File: config.mk
export PLATFORM = asap7
export DESIGN_NAME = vga_timing_gen
export DESIGN_NICKNAME = d
export VERILOG_FILES = /design/src/rtl/vga_timing_gen.sv
export SDC_FILE = /design/constraint.sdc
export NUM_CORES = 1
export LEC_CHECK = 0
export BUFFER_PORTS_ARGS = -buffer_cell BUFx2_ASAP7_75t_R
export CAP_MARGIN = 0
export CORE_ASPECT_RATIO = 0.8
export CORE_UTILIZATION = 57
export CORNER = BC
export DETAILED_ROUTE_END_ITERATION = 7
export PLACE_DENSITY_LB_ADDON = 0.3
export SETUP_SLACK_MARGIN = 30.0
export SLEW_MARGIN = 30
export SYNTH_ARGS = -nofsm -noshare
export SYNTH_HDL_FRONTEND = slang
export SYNTH_SLANG_ARGS = --single-unit
File: constraint.sdc
# times in ps, capacitances in fF
create_clock -name clk -period 320 [get_ports clk]
set_input_delay 48 -clock clk [delete_from_list [all_inputs] [get_ports clk]]
set_output_delay 48 -clock clk [all_outputs]
set_load 2 [all_outputs]
File: src/rtl/vga_timing_gen.sv
// 640x480@60 Hz VGA raster generator: pixel/line counters, sync pulses, visible flag and strobes.
// Every output is registered and decoded from the next-state counters, so all outputs line up.
module vga_timing_gen #(
    parameter int unsigned H_VIDEO     = 640,
    parameter int unsigned H_FRONT     = 16,
    parameter int unsigned H_SYNC      = 96,
    parameter int unsigned H_BACK      = 48,
    parameter int unsigned V_VIDEO     = 480,
    parameter int unsigned V_FRONT     = 10,
    parameter int unsigned V_SYNC      = 2,
    parameter int unsigned V_BACK      = 33,
    parameter bit          SYNC_ACTIVE = 1'b0,
    parameter int unsigned CLK_DIV     = 1
) (
    input  logic       clk,
    input  logic       rst,
    output logic [9:0] pixel_x,
    output logic [9:0] pixel_y,
    output logic       video_on,
    output logic       hsync,
    output logic       vsync,
    output logic       pix_tick,
    output logic       line_start,
    output logic       frame_start,
    output logic [7:0] frame_count
);

    localparam int unsigned H_TOTAL = H_VIDEO + H_FRONT + H_SYNC + H_BACK;
    localparam int unsigned V_TOTAL = V_VIDEO + V_FRONT + V_SYNC + V_BACK;

    generate
        if (H_TOTAL > 1024 || V_TOTAL > 1024) begin : gen_bad_total
            $error("vga_timing_gen: H_TOTAL and V_TOTAL must not exceed 1024");
        end
        if (CLK_DIV < 1 || CLK_DIV > 4) begin : gen_bad_div
            $error("vga_timing_gen: CLK_DIV must be in 1..4");
        end
    endgenerate

    // Inclusive bounds keep every constant inside 10 bits even at the 1024 limit.
    localparam logic [9:0] H_LAST     = 10'(H_TOTAL - 1);
    localparam logic [9:0] V_LAST     = 10'(V_TOTAL - 1);
    localparam logic [9:0] H_VID_LAST = 10'(H_VIDEO - 1);
    localparam logic [9:0] V_VID_LAST = 10'(V_VIDEO - 1);
    localparam logic [9:0] HS_FIRST   = 10'(H_VIDEO + H_FRONT);
    localparam logic [9:0] HS_LAST    = 10'(H_VIDEO + H_FRONT + H_SYNC - 1);
    localparam logic [9:0] VS_FIRST   = 10'(V_VIDEO + V_FRONT);
    localparam logic [9:0] VS_LAST    = 10'(V_VIDEO + V_FRONT + V_SYNC - 1);
    localparam logic [1:0] DIV_LAST   = 2'(CLK_DIV - 1);

    logic [1:0] div_q, div_d;
    logic [9:0] x_q, x_d;
    logic [9:0] y_q, y_d;
    logic       video_on_q, video_on_d;
    logic       hsync_q, hsync_d;
    logic       vsync_q, vsync_d;
    logic       pix_tick_q, pix_tick_d;
    logic       line_start_q, line_start_d;
    logic       frame_start_q, frame_start_d;
    logic [7:0] frame_count_q, frame_count_d;
    logic       tick;

    always_comb begin
        tick  = (div_q == DIV_LAST);
        div_d = tick ? 2'd0 : div_q + 2'd1;
        x_d   = x_q;
        y_d   = y_q;

        if (tick) begin
            if (x_q == H_LAST) begin
                x_d = 10'd0;
                y_d = (y_q == V_LAST) ? 10'd0 : y_q + 10'd1;
            end else begin
                x_d = x_q + 10'd1;
            end
        end

        video_on_d    = (x_d <= H_VID_LAST) && (y_d <= V_VID_LAST);
        hsync_d       = (x_d >= HS_FIRST && x_d <= HS_LAST) ? SYNC_ACTIVE : ~SYNC_ACTIVE;
        vsync_d       = (y_d >= VS_FIRST && y_d <= VS_LAST) ? SYNC_ACTIVE : ~SYNC_ACTIVE;
        pix_tick_d    = tick;
        line_start_d  = tick && (x_d == 10'd0);
        frame_start_d = line_start_d && (y_d == 10'd0);
        frame_count_d = frame_start_d ? frame_count_q + 8'd1 : frame_count_q;
    end

    // Divider parks at its last value in reset so the first edge after release is a tick.
    always_ff @(posedge clk) begin
        if (!rst) begin
            div_q         <= DIV_LAST;
            x_q           <= H_LAST;
            y_q           <= V_LAST;
            video_on_q    <= 1'b0;
            hsync_q       <= ~SYNC_ACTIVE;
            vsync_q       <= ~SYNC_ACTIVE;
            pix_tick_q    <= 1'b0;
            line_start_q  <= 1'b0;
            frame_start_q <= 1'b0;
            frame_count_q <= 8'd0;
        end else begin
            div_q         <= div_d;
            x_q           <= x_d;
            y_q           <= y_d;
            video_on_q    <= video_on_d;
            hsync_q       <= hsync_d;
            vsync_q       <= vsync_d;
            pix_tick_q    <= pix_tick_d;
            line_start_q  <= line_start_d;
            frame_start_q <= frame_start_d;
            frame_count_q <= frame_count_d;
        end
    end

    assign pixel_x     = x_q;
    assign pixel_y     = y_q;
    assign video_on    = video_on_q;
    assign hsync       = hsync_q;
    assign vsync       = vsync_q;
    assign pix_tick    = pix_tick_q;
    assign line_start  = line_start_q;
    assign frame_start = frame_start_q;
    assign frame_count = frame_count_q;

endmodule

======== After elaboration in Yosys (flattened, before gate mapping) ========
Index checks and enable logic that the tools add are counted.
storage, ports and cells
  bits of input ports ..................... 2
  register bits ........................... 36
cells by class
  bitwise operators ....................... 1
  order comparisons ....................... 6
  multiplexer cells ....................... 7
  eq/ne operators ......................... 2
  reductions and logical operators ........ 9
  add/sub/neg operators ................... 4
operator list
  operator                                                                            number
  10-bit 2-to-1 mux                                                                   5
  10-bit by 1-bit adder with 10-bit output (second input constant)                    2
  10-bit == test (second input constant)                                              2
  10-bit less-or-equal comparator (second input constant)                             2
  10-bit by 9-bit less-or-equal comparator with 1-bit output (second input constant)  2
  10-bit zero test                                                                    2
  10-bit >= comparator (second input constant)                                        1
  10-bit by 9-bit >= comparator with 1-bit output (second input constant)             1
  8-bit by 1-bit adder with 8-bit output (second input constant)                      1
  1-bit logical AND                                                                   5
  2-bit by 1-bit adder with 2-bit output (second input constant)                      1
  2-bit zero test                                                                     1
  1-bit 2-to-1 mux                                                                    2
  2-bit OR reduction                                                                  1
  1-bit inverter                                                                      1

======== Longest topological paths before layout ========
Gate-level depths: netlist of run 1.
  depth after elaboration ................. 7
  depth in mapped cells ................... 9
  depth with buffers taken out ............ 7

======== Least setup slack after synthesis of run 1 ========
No wires, ideal clock.
  kind .................................... reg-to-reg
  from .................................... register x_q[3], in the netlist pixel_x[3]
  to ...................................... register frame_count_q[1], in the netlist frame_count[1]
  path slack .............................. 56.8 ps
  stages on the path, launching flop included .. 9
  arrival ................................. 248.2 ps
  setup time .............................. 15.0 ps
  cells stage by stage .................... DFFHQNx1 > OR5x1 > OR3x1 > BUFx6f > OR5x1 > XNOR2x2 > AND3x1 > AND5x1 > AO21x2
between the ends
  cells in the longest elaborated chain, start to end .. 6
RTL lines
  item                                                                               RTL line  RTL
  start, declared                                                                    52        logic [9:0] x_q, x_d;
  start signal, assigned                                                             91        x_q <= H_LAST;
  start signal, assigned                                                             102       x_q <= x_d;
  10-bit by 1-bit adder with 10-bit output / 10-bit == test (equally long branches)  74, 70
  10-bit 2-to-1 mux                                                                  70        if (x_q == H_LAST) begin
  10-bit 2-to-1 mux                                                                  69        if (tick) begin
  10-bit zero test                                                                   82        line_start_d = tick && (x_d == 10'd0);
  1-bit logical AND                                                                  82
  1-bit logical AND *                                                                83        frame_start_d = line_start_d && (y_d == 10'd0);
  end signal, assigned                                                               110       frame_count_q <= frame_count_d;
  end, declared                                                                      60        logic [7:0] frame_count_q, frame_count_d;
Every way passes the cells marked *; elsewhere a longest branch is shown, timed or not.
A chain may end at the register's enable or synchronous reset.

======== Final worst setup path of run 1 ========
  from .................................... register x_q[3], in the netlist pixel_x[3]
  to ...................................... register frame_count_q[6], in the netlist frame_count[6]
Same word-level chain as after synthesis.

==> run metrics, run 1 <==
vias per inst=7.03; static leakage=22.2 nW; TritonCTS buffer count=5; hold buffer count at CTS=0; DRT Pass-1 Iters=4; max-slew violation count=0; Slew HR=0.744; core box area=53.2 um^2; final antenna-violating net count=0; Tot GR Track Use=0.0844; hold crit path type=primary input to flip-flop; IO buf count=35; Setup WS post-layout=34.2 ps; vias in the first global route=2,082; flop-to-flop setup slack=34 ps; r2r endpoint=frame_count[6]; placed cell areas=34.3 um^2; Die Area=88.4 um^2; Syn Inst Count=244; top cells by count, synth=INVx1, DFFHQNx1, AND3x1, AND5x1, NAND2x1; htree depth=2; Yosys top cell area share=0.337; Synthesis Warnings=1; PwrDens=14,400 nW/um^2; Fin Clk Skew=3.24 ps; post-CTS setup buffers=0; Remaining Overflow, GRT=0; # clock sinks=36; arrival time worst endpoint=317 ps; Final period util=0.893; Max Freq=3500 MHz; Iteration-0 DRC Markers=92; WL M3=275 um; reg2reg path depth=7; Ports=36; M4 wire length=69 um; R2R Path Start=pixel_x[3]; Hold Crit Depth=2; Synthesized Nets=246; top-count cell post-synth=INVx1; Most used DFF post-synth=DFFHQNx1; Final Hold Violating Endpoints=0; largest net degree at the start of global routing=28; Fill cells=311; RSZ-0062 raised after global routing=false; Area Overhead vs Synth=12.1%; M2 wire length=244 um; Hold EP=pixel_y[3]; row count=24; max_cap viols=0; total detailed-routing wirelength=610 um; sequential share of the synthesized area=0.337; Worst-Skew Late Latency=39 ps; initial core utilization=0.586; worst-path fanout max=8; worst hold margin=41.3 ps; startpoint types=flip-flop; Via Count=2,299; Synth area leader=DFFHQNx1; Final nets=280; peak supply drop=0.00295 V; Root Driver=BUFx2; #FFs+latches synth=36; DRC=0; Final setup viols=0; share of layout cells above drive strength 1=0.344; CP endpoint kind=flip-flop; ranking of synthesized cells by area=DFFHQNx1, INVx1, AND5x1, XNOR2x2, AND3x1; first-pass GRT wire length=978 um; n_diodes=0; CP Data Required Time=351 ps; status=completed; Worst-Margin Slew=81.8 ps; setup_tns=0 ps; WS Path Type=flip-flop to flip-flop; pre-CTS setup slack=36.6 ps; Avg Inst Size Synth=0.128 um^2; # resized after CTS=0; Hold Startpoint=rst; clk buf depth=2; fin area=34.9 um^2; Max Used Layer=M5; mapped cell area=31.1 um^2; Routed WL per cell=1.87 um; post-detail-place hpwl=454 um; ys async rst share=0; Min Clock Period, post-route=286 ps; die width=10.3 um; Synth cell types=33; clk slew on worst S/H paths=24 ps; GP Congestion=0.553; DIE HEIGHT=8.61 um; TritonCTS clock tree=done
[per-layer routing]
metal / track usage / vias up
M3: 0.152 / 167
M7: 0 / -
M1: - / 922
M6: 0 / 0
M4: 0.0284 / 33
M2: 0.203 / 1177
M5: 0.0269 / 0
[registers in the layout (all words and copies together) (netlist names)]
name         cells
pixel_x         10
vsync            1
video_on         1
frame_start      1
pixel_y         10
frame_count      8
line_start       1
pix_tick         1
div_q            2
hsync            1
[layout by cell type, fill, tap and decap left out, drive strengths merged]
master	n
BUF	46
INV	41
DFFHQN	36
AND3	14
NAND2	13
AND5	13
OR3	11
OR4	11
NOR2	11
AND2	11
XNOR2	9
AO21	9
OR5	8
OA21	8
OR2	6
NOR3	5
OAI21	4
AND4	4
OA211	4
OA31	4
NAND3	3
AO211	2
AOI211	2
OAI22	1
AO32	1
AO31	1
XOR2	1
[where the power goes]
group / switching [W] / total (W) / internal, W
logic: 0.000116 / 0.000199 / 0.0000826
clock network: 0.0000573 / 0.0000938 / 0.0000365
registers: 0.0000198 / 0.000210 / 0.000190
total: 0.000193 / 0.000502 / 0.000309
[worst max-delay path, stage by stage (launching register included)]
cell and delay [ps]:
DFFHQNx1 54, OR5x1 34, OR3x1 46, OR4x1 41
XNOR2x1 17, AND4x1 39, AND5x1 33, AO21x2 13
[stage by stage]
step | total power (W) | utilization | cells
finish | 0.000502 | 0.657 | 327
global route | 0.000515 | 0.657 | 327
CTS | 0.000501 | 0.657 | 327
detailed placement | 0.000413 | 0.645 | 319
global placement | 0.000412 | 0.645 | 319
floorplan | 0.000392 | - | 244
[area by class of cell]
class                   count  area, um^2  share of cell area
clock buffers               8       0.627              0.0180
inverters                  41        1.79              0.0514
multi-input cells         156        17.8               0.509
flip-flops and latches     36        10.5               0.301
well taps                  48        1.40              0.0401
repair buffers             38        2.81              0.0806
[cell families after synthesis]
kind of cell,share of synthesized area
AND/OR/NAND/NOR,0.367
buffers and inverters,0.0918
AO/OA/AOI/OAI,0.153
flip-flops,0.337
XOR/XNOR,0.0520
[how the worst max path moves through the flow]
stage / start / end / cells past startpoint
2_1_floorplan: pixel_x[3] / frame_count[1] / 8
3_3_place_gp: pixel_x[3] / frame_count[1] / 7
3_5_place_dp: pixel_x[3] / frame_count[1] / 7
4_1_cts: pixel_x[3] / frame_count[6] / 7
5_1_grt: pixel_x[3] / frame_count[6] / 7
6_report: pixel_x[3] / frame_count[6] / 7
No activity file was read; power rests on OpenSTA's default activity.
==> inputs of run 2 (changes only) <==
--- a/config.mk
+++ b/config.mk
@@ -5,10 +5,11 @@
 export SDC_FILE = /design/constraint.sdc
 export NUM_CORES = 1
 export LEC_CHECK = 0
+export ABC_AREA = 1
 export BUFFER_PORTS_ARGS = -buffer_cell BUFx2_ASAP7_75t_R
 export CAP_MARGIN = 0
 export CORE_ASPECT_RATIO = 0.8
-export CORE_UTILIZATION = 57
+export CORE_UTILIZATION = 58
 export CORNER = BC
 export DETAILED_ROUTE_END_ITERATION = 7
 export PLACE_DENSITY_LB_ADDON = 0.3
==> run metrics, run 2 <==
Max Freq=3610 MHz (was 3500 MHz); PwrDens=16,400 nW/um^2 (was 14,400 nW/um^2); hold crit path type=primary input to flip-flop (unchanged); placed cell areas=39.8 um^2 (was 34.3 um^2); max_cap viols=0 (unchanged); Remaining Overflow, GRT=0 (unchanged); Design Power=0.000672 W (was 0.000502 W); pre-CTS setup slack=43.9 ps (was 36.6 ps); RSZ-0062 raised after global routing=false (unchanged); Fin Clk Skew=3.48 ps (was 3.24 ps); max-slew violation count=0 (unchanged); Synth cell types=24 (was 33); Root Driver=BUFx2 (unchanged); top-count cell post-synth=INVx1 (unchanged); # placed instances=378 (was 319); setup_tns=0 ps (unchanged); Final period util=0.865 (was 0.893); startpoint types=flip-flop (unchanged); arrival time worst endpoint=307 ps (was 317 ps); DRT Pass-1 Iters=3 (was 4); initial core utilization=0.611 (was 0.586); Routed WL per cell=1.63 um (was 1.87 um); GR Layer Usage M3=0.153 (was 0.152); htree depth=2 (unchanged); Final nets=337 (was 280); Worst-Margin Slew=68.5 ps (was 81.8 ps); Syn Inst Count=297 (was 244); Worst-Skew Late Latency=39 ps (about the same); sequential share of the synthesized area=0.291 (was 0.337); WS Path Type=flip-flop to flip-flop (unchanged); Synthesis Warnings=1 (unchanged); #FFs+latches synth=36 (unchanged); largest net degree at the start of global routing=19 (was 28); # clock sinks=36 (unchanged); Setup WS post-layout=43.1 ps (was 34.2 ps); Avg Inst Size Synth=0.122 um^2 (was 0.128 um^2); clk buf depth=2 (unchanged); share of layout cells above drive strength 1=0.301 (was 0.344); mapped cell area=36.1 um^2 (was 31.1 um^2); post-CTS setup buffers=0 (unchanged); most frequent cells in the layout=INVx1, BUFx2, NAND2x1 (was BUFx2, INVx1, DFFHQNx1); IO buf count=35 (unchanged); Final setup viols=0 (unchanged); row count=25 (was 24); n_diodes=0 (unchanged); final antenna-violating net count=0 (unchanged); fin cells=386 (was 327); GP Congestion=0.562 (was 0.553); Tot GR Track Use=0.0844 (about the same); vias in the first global route=2,255 (was 2,082); CP Data Required Time=350 ps (was 351 ps); post-detail-place hpwl=508 um (was 454 um); Via Count=2,509 (was 2,299); Ports=36 (unchanged); top cells by count, synth=INVx1, NAND2x1, DFFHQNx1, NOR2x1, OAI21x1 (was INVx1, DFFHQNx1, AND3x1, AND5x1, NAND2x1); peak supply drop=0.00417 V (was 0.00295 V); M2 wire length=263 um (was 244 um); core box area=59.0 um^2 (was 53.2 um^2); M4 wire length=65 um (was 69 um); M4 Track Usage GR=0.0280 (was 0.0284); DIE HEIGHT=9.06 um (was 8.61 um); Die Area=98.0 um^2 (was 88.4 um^2); static leakage=26.5 nW (was 22.2 nW); Min Clock Period, post-route=277 ps (was 286 ps); Fill cells=328 (was 311); TritonCTS buffer count=5 (unchanged); Synth area leader=DFFHQNx1 (unchanged); CP endpoint kind=flip-flop (unchanged); Yosys top cell area share=0.291 (was 0.337); vias per inst=6.50 (was 7.03); TritonCTS clock tree=done (unchanged); Most used DFF post-synth=DFFHQNx1 (unchanged); total detailed-routing wirelength=631 um (was 610 um); Final Hold Violating Endpoints=0 (unchanged); Area Overhead vs Synth=13.4% (was 12.1%); die width=10.8 um (was 10.3 um); Slew HR=0.786 (was 0.744); most common cell after layout, fill and taps aside=INVx1 (was BUFx2); status=completed (unchanged); GRT busiest layer=M2 (unchanged); Iteration-0 DRC Markers=53 (was 92); ranking of synthesized cells by area=DFFHQNx1, NAND2x1, NOR2x1, NAND3x1, XOR2x2 (was DFFHQNx1, INVx1, AND5x1, XNOR2x2, AND3x1); Synthesized Nets=299 (was 246); worst-path fanout max=8 (unchanged); fin area=40.9 um^2 (was 34.9 um^2); WL M3=286 um (was 275 um); GRT M2 Usage=0.211 (was 0.203); DRC=0 (unchanged); ys async rst share=0 (unchanged); clk slew on worst S/H paths=27 ps (was 24 ps); first-pass GRT wire length=1.04 mm (was 978 um)
==> run 2: cell count changes in the layout (fill, tap and decap cells not counted), moves of 6 or more <==
cell,change
NAND2x1,+25
NOR2x1,+23
AOI21x1,+17
NAND3x1,+15
OAI21x1,+15
XOR2x2,+13
AND5x1,-12
OR3x1,-11
OR4x1,-11
OR5x1,-8
XNOR2x2,-8
INVx2,+6
==> run 2: final timing paths <==
path | from | to | slack (ps) | cells past startpoint
setup / recovery | pixel_y[3] | frame_count[4] | 43 | 12
hold reg to reg | div_q[0] | div_q[0] | 41 | 1
hold / removal | rst | pixel_x[2] | 31 | 2
setup reg to reg | pixel_y[3] | frame_count[4] | 43 | 12
==> run 2: power by group <==
group / internal, W / switching (W)
sequential: 0.000198 / 0.0000208
combinational: 0.000108 / 0.000195
clock: 0.0000856 / 0.0000642
total: 0.000391 / 0.000280
==> run 2: timing repair <==
action / CTS / global route
resized for setup: 0 / 1
hold buffers: 0 / 0
setup endpoints to repair: 0 / 5
==> run 2: cell families (layout without fill, tap and decap cells) <==
group           after synthesis  after routing  share of synthesized area
simple gates                143            143                      0.423
xor+xnor                     14             14                     0.0622
buf+inv                      57             96                     0.0784
compound gates               47             47                      0.145
flops                        36             36                      0.291
==> run 2: metal layers <==
| layer | up-vias | part of all wire |
|---|---|---|
| M1 | 1005 | - |
| M2 | 1323 | 0.42 |
| M3 | 158 | 0.45 |
| M4 | 23 | 0.10 |
| M5 | 0 | 0.025 |
| M6 | 0 | 0 |
| M7 | - | 0 |
==> run 2: cell type report <==
| cell class | count | area (um^2) | area share |
|---|---|---|---|
| sequential | 36 | 10.5 | 0.257 |
| tap | 50 | 1.46 | 0.0356 |
| inverter | 51 | 2.35 | 0.0574 |
| clock buffer | 7 | 1.04 | 0.0253 |
| clock inverter | 1 | 0.0729 | 0.00178 |
| timing repair buffer | 37 | 2.73 | 0.0666 |
| multi-input combinational | 204 | 22.8 | 0.556 |
==> run 2: per-stage QoR <==
step                      hold WS, ps   util
final                            30.9  0.693
after global routing             31.6  0.693
after CTS                        30.9  0.693
after detailed placement         39.7  0.674
after global placement           39.4  0.674
after floorplan                  38.5      -
==> run 2: critical path, stage by stage (launching register included) <==
cell      delay [ps]
DFFHQNx1          54
NOR2x1            24
NAND2x1           24
NOR2x1            17
NAND2x1           18
NOR2x1            14
AOI21x1           16
NOR2x1            12
NAND2x1           21
NOR2x1            19
NAND2x2           23
OAI21x1           12
AOI21x1            9
==> inputs of run 3 (changes only) <==
--- a/config.mk
+++ b/config.mk
@@ -9,9 +9,10 @@
 export BUFFER_PORTS_ARGS = -buffer_cell BUFx2_ASAP7_75t_R
 export CAP_MARGIN = 0
 export CORE_ASPECT_RATIO = 0.8
-export CORE_UTILIZATION = 58
+export CORE_UTILIZATION = 53
 export CORNER = BC
 export DETAILED_ROUTE_END_ITERATION = 7
+export GPL_TIMING_DRIVEN = 0
 export PLACE_DENSITY_LB_ADDON = 0.3
 export SETUP_SLACK_MARGIN = 30.0
 export SLEW_MARGIN = 30
==> constraint.sdc (replaced) <==
# times in ps, capacitances in fF
create_clock -name clk -period 250 [get_ports clk]
set_input_delay 37.5 -clock clk [delete_from_list [all_inputs] [get_ports clk]]
set_output_delay 37.5 -clock clk [all_outputs]
set_load 2 [all_outputs]
==> run metrics, run 3 (synthesis results as in run 2) <==
max-slew violation count=0 (unchanged); die width=11.2 um (was 10.8 um); Logic pwr share=0.584 (was 0.452); peak supply drop=0.00512 V (was 0.00417 V); Routed WL per cell=1.63 um (about the same); fin area=45.7 um^2 (was 40.9 um^2); Setup WS post-layout=-6.60 ps (was 43.1 ps); share of layout cells above drive strength 1=0.439 (was 0.301); M4 wire length=55 um (was 65 um); post-detail-place hpwl=503 um (was 508 um); DRC=0 (unchanged); vias per inst=6.26 (was 6.50); Via Count=2,703 (was 2,509); status=complete, but fails checks (was completed); initial core utilization=0.539 (was 0.611); # placed instances=385 (was 378); fin cells=432 (was 386); placed cell areas=40.2 um^2 (was 39.8 um^2); TritonCTS buffer count=5 (unchanged); Final setup viols=8 (was 0); M2 wire length=283 um (was 263 um); Design Power=0.000945 W (was 0.000672 W); core box area=66.9 um^2 (was 59.0 um^2); clk buf depth=2 (unchanged); n_diodes=0 (unchanged); CP Data Required Time=277 ps (was 350 ps); IO buf count=34 (was 35); row count=27 (was 25); first-pass GRT wire length=1.06 mm (was 1.04 mm); Final period util=1.03 (was 0.865); RSZ-0062 raised after global routing=true (was false); clock power share=0.124 (was 0.223); total detailed-routing wirelength=705 um (was 631 um); Remaining Overflow, GRT=0 (unchanged); hold crit path type=primary input to flip-flop (unchanged); Root Driver=BUFx2 (unchanged); Ports=36 (unchanged); Fin Clk Skew=3.71 ps (was 3.48 ps); htree depth=2 (unchanged); arrival time worst endpoint=284 ps (was 307 ps); cell internal pwr=0.000544 W (was 0.000391 W); max_cap viols=0 (unchanged); CP endpoint kind=flip-flop (unchanged); startpoint types=flip-flop (unchanged); Slew HR=0.850 (was 0.786); Worst-Skew Late Latency=39 ps (about the same); final antenna-violating net count=0 (unchanged); Worst-Margin Slew=48.1 ps (was 68.5 ps); DIE HEIGHT=9.38 um (was 9.06 um); Net Sw Frac=0.424 (was 0.417); Die Area=105 um^2 (was 98.0 um^2); vias in the first global route=2,302 (was 2,255); Max Freq=3900 MHz (was 3610 MHz); # clock sinks=36 (unchanged); clk slew on worst S/H paths=25 ps (was 27 ps); TritonCTS clock tree=done (unchanged); Reg power frac=0.291 (was 0.325); most frequent cells in the layout=BUFx2, INVx1, BUFx3 (was INVx1, BUFx2, NAND2x1); Sw Pwr=0.000401 W (was 0.000280 W); WS Path Type=flip-flop to flip-flop (unchanged); Final Hold Violating Endpoints=0 (unchanged); Iteration-0 DRC Markers=26 (was 53); static leakage=31.7 nW (was 26.5 nW); most common cell after layout, fill and taps aside=BUFx2 (was INVx1); Final nets=380 (was 337); largest net degree at the start of global routing=11 (was 19); DRT Pass-1 Iters=3 (unchanged); Min Clock Period, post-route=257 ps (was 277 ps); final core occ=0.682 (was 0.693); worst hold margin=20.6 ps (was 30.9 ps); failing checks=negative setup slack; Tot GR Track Use=0.0786 (was 0.0844); Area Overhead vs Synth=26.5% (was 13.4%); PwrDens=20,700 nW/um^2 (was 16,400 nW/um^2); WL M3=348 um (was 286 um); worst-path fanout max=10 (was 8); GP Congestion=0.552 (was 0.562)
==> run 3: layout make-up <==
cell class / count / area (um^2)
Multi-Input combinational cell: 204 / 23.8
Fill cell: 336 / 21.3
Sequential cell: 36 / 10.6
Timing Repair Buffer: 74 / 6.21
Inverter: 51 / 2.36
Tap cell: 54 / 1.57
Clock buffer: 7 / 0.598
Buffer: 6 / 0.510
==> run 3: routing by layer <==
layer,global-route usage,share of wire
M4,0.0230,0.078
M3,0.148,0.49
M5,0.0201,0.024
M6,0,0
M7,0,0
M2,0.191,0.40
==> run 3: critical path, cell delays in order (launching register included) <==
cell and delay (ps):
DFFHQNx1 44, NAND2x1 17, BUFx6f 20, NOR2x1 15, AND2x2 22, NAND2x1 15
AND2x2 22, AOI21x1 10, NAND2x2 15, NOR2x1 13, NAND2x2 26, OAI21x1 11
AOI21x1 10
==> run 3: metrics by stage <==
stage,TNS [ps],setup slack (ps)
finish,-45.7,-6.60
global route,-124,-17.0
CTS,-92.5,-12.8
detailed placement,-182,-23.1
global placement,-160,-20.6
floorplan,-13.3,-1.83
==> run 3: path summary, 6_finish.rpt <==
| check | cells after the start | slack (ps) | end | start |
|---|---|---|---|---|
| setup reg to reg | 12 | -7 | frame_count[7] | div_q[0] |
| setup / recovery | 12 | -7 | frame_count[7] | div_q[0] |
| hold / removal | 2 | 21 | pixel_x[6] | rst |
| hold reg to reg | 1 | 42 | div_q[1] | div_q[1] |
==> run 3: power by group through the flow <==
stage | clock network, W | logic, W | registers (W)
after global routing | 0.000126 | 0.000571 | 0.000277
after floorplan | 0 | 0.000340 | 0.000287
final | 0.000118 | 0.000552 | 0.000275
after detailed placement | 0 | 0.000393 | 0.000289
after global placement | 0 | 0.000391 | 0.000289
after CTS | 0.000119 | 0.000458 | 0.000276
==> run 3: what timing repair did <==
| item | 4_1_cts | 5_1_grt |
|---|---|---|
| pin swaps | 10 | 23 |
| gates cloned | 0 | 0 |
| gates resized for setup | 7 | 17 |
| hold buffers | 0 | 0 |
| setup endpoints to repair | 12 | 12 |
| setup buffers | 17 | 23 |
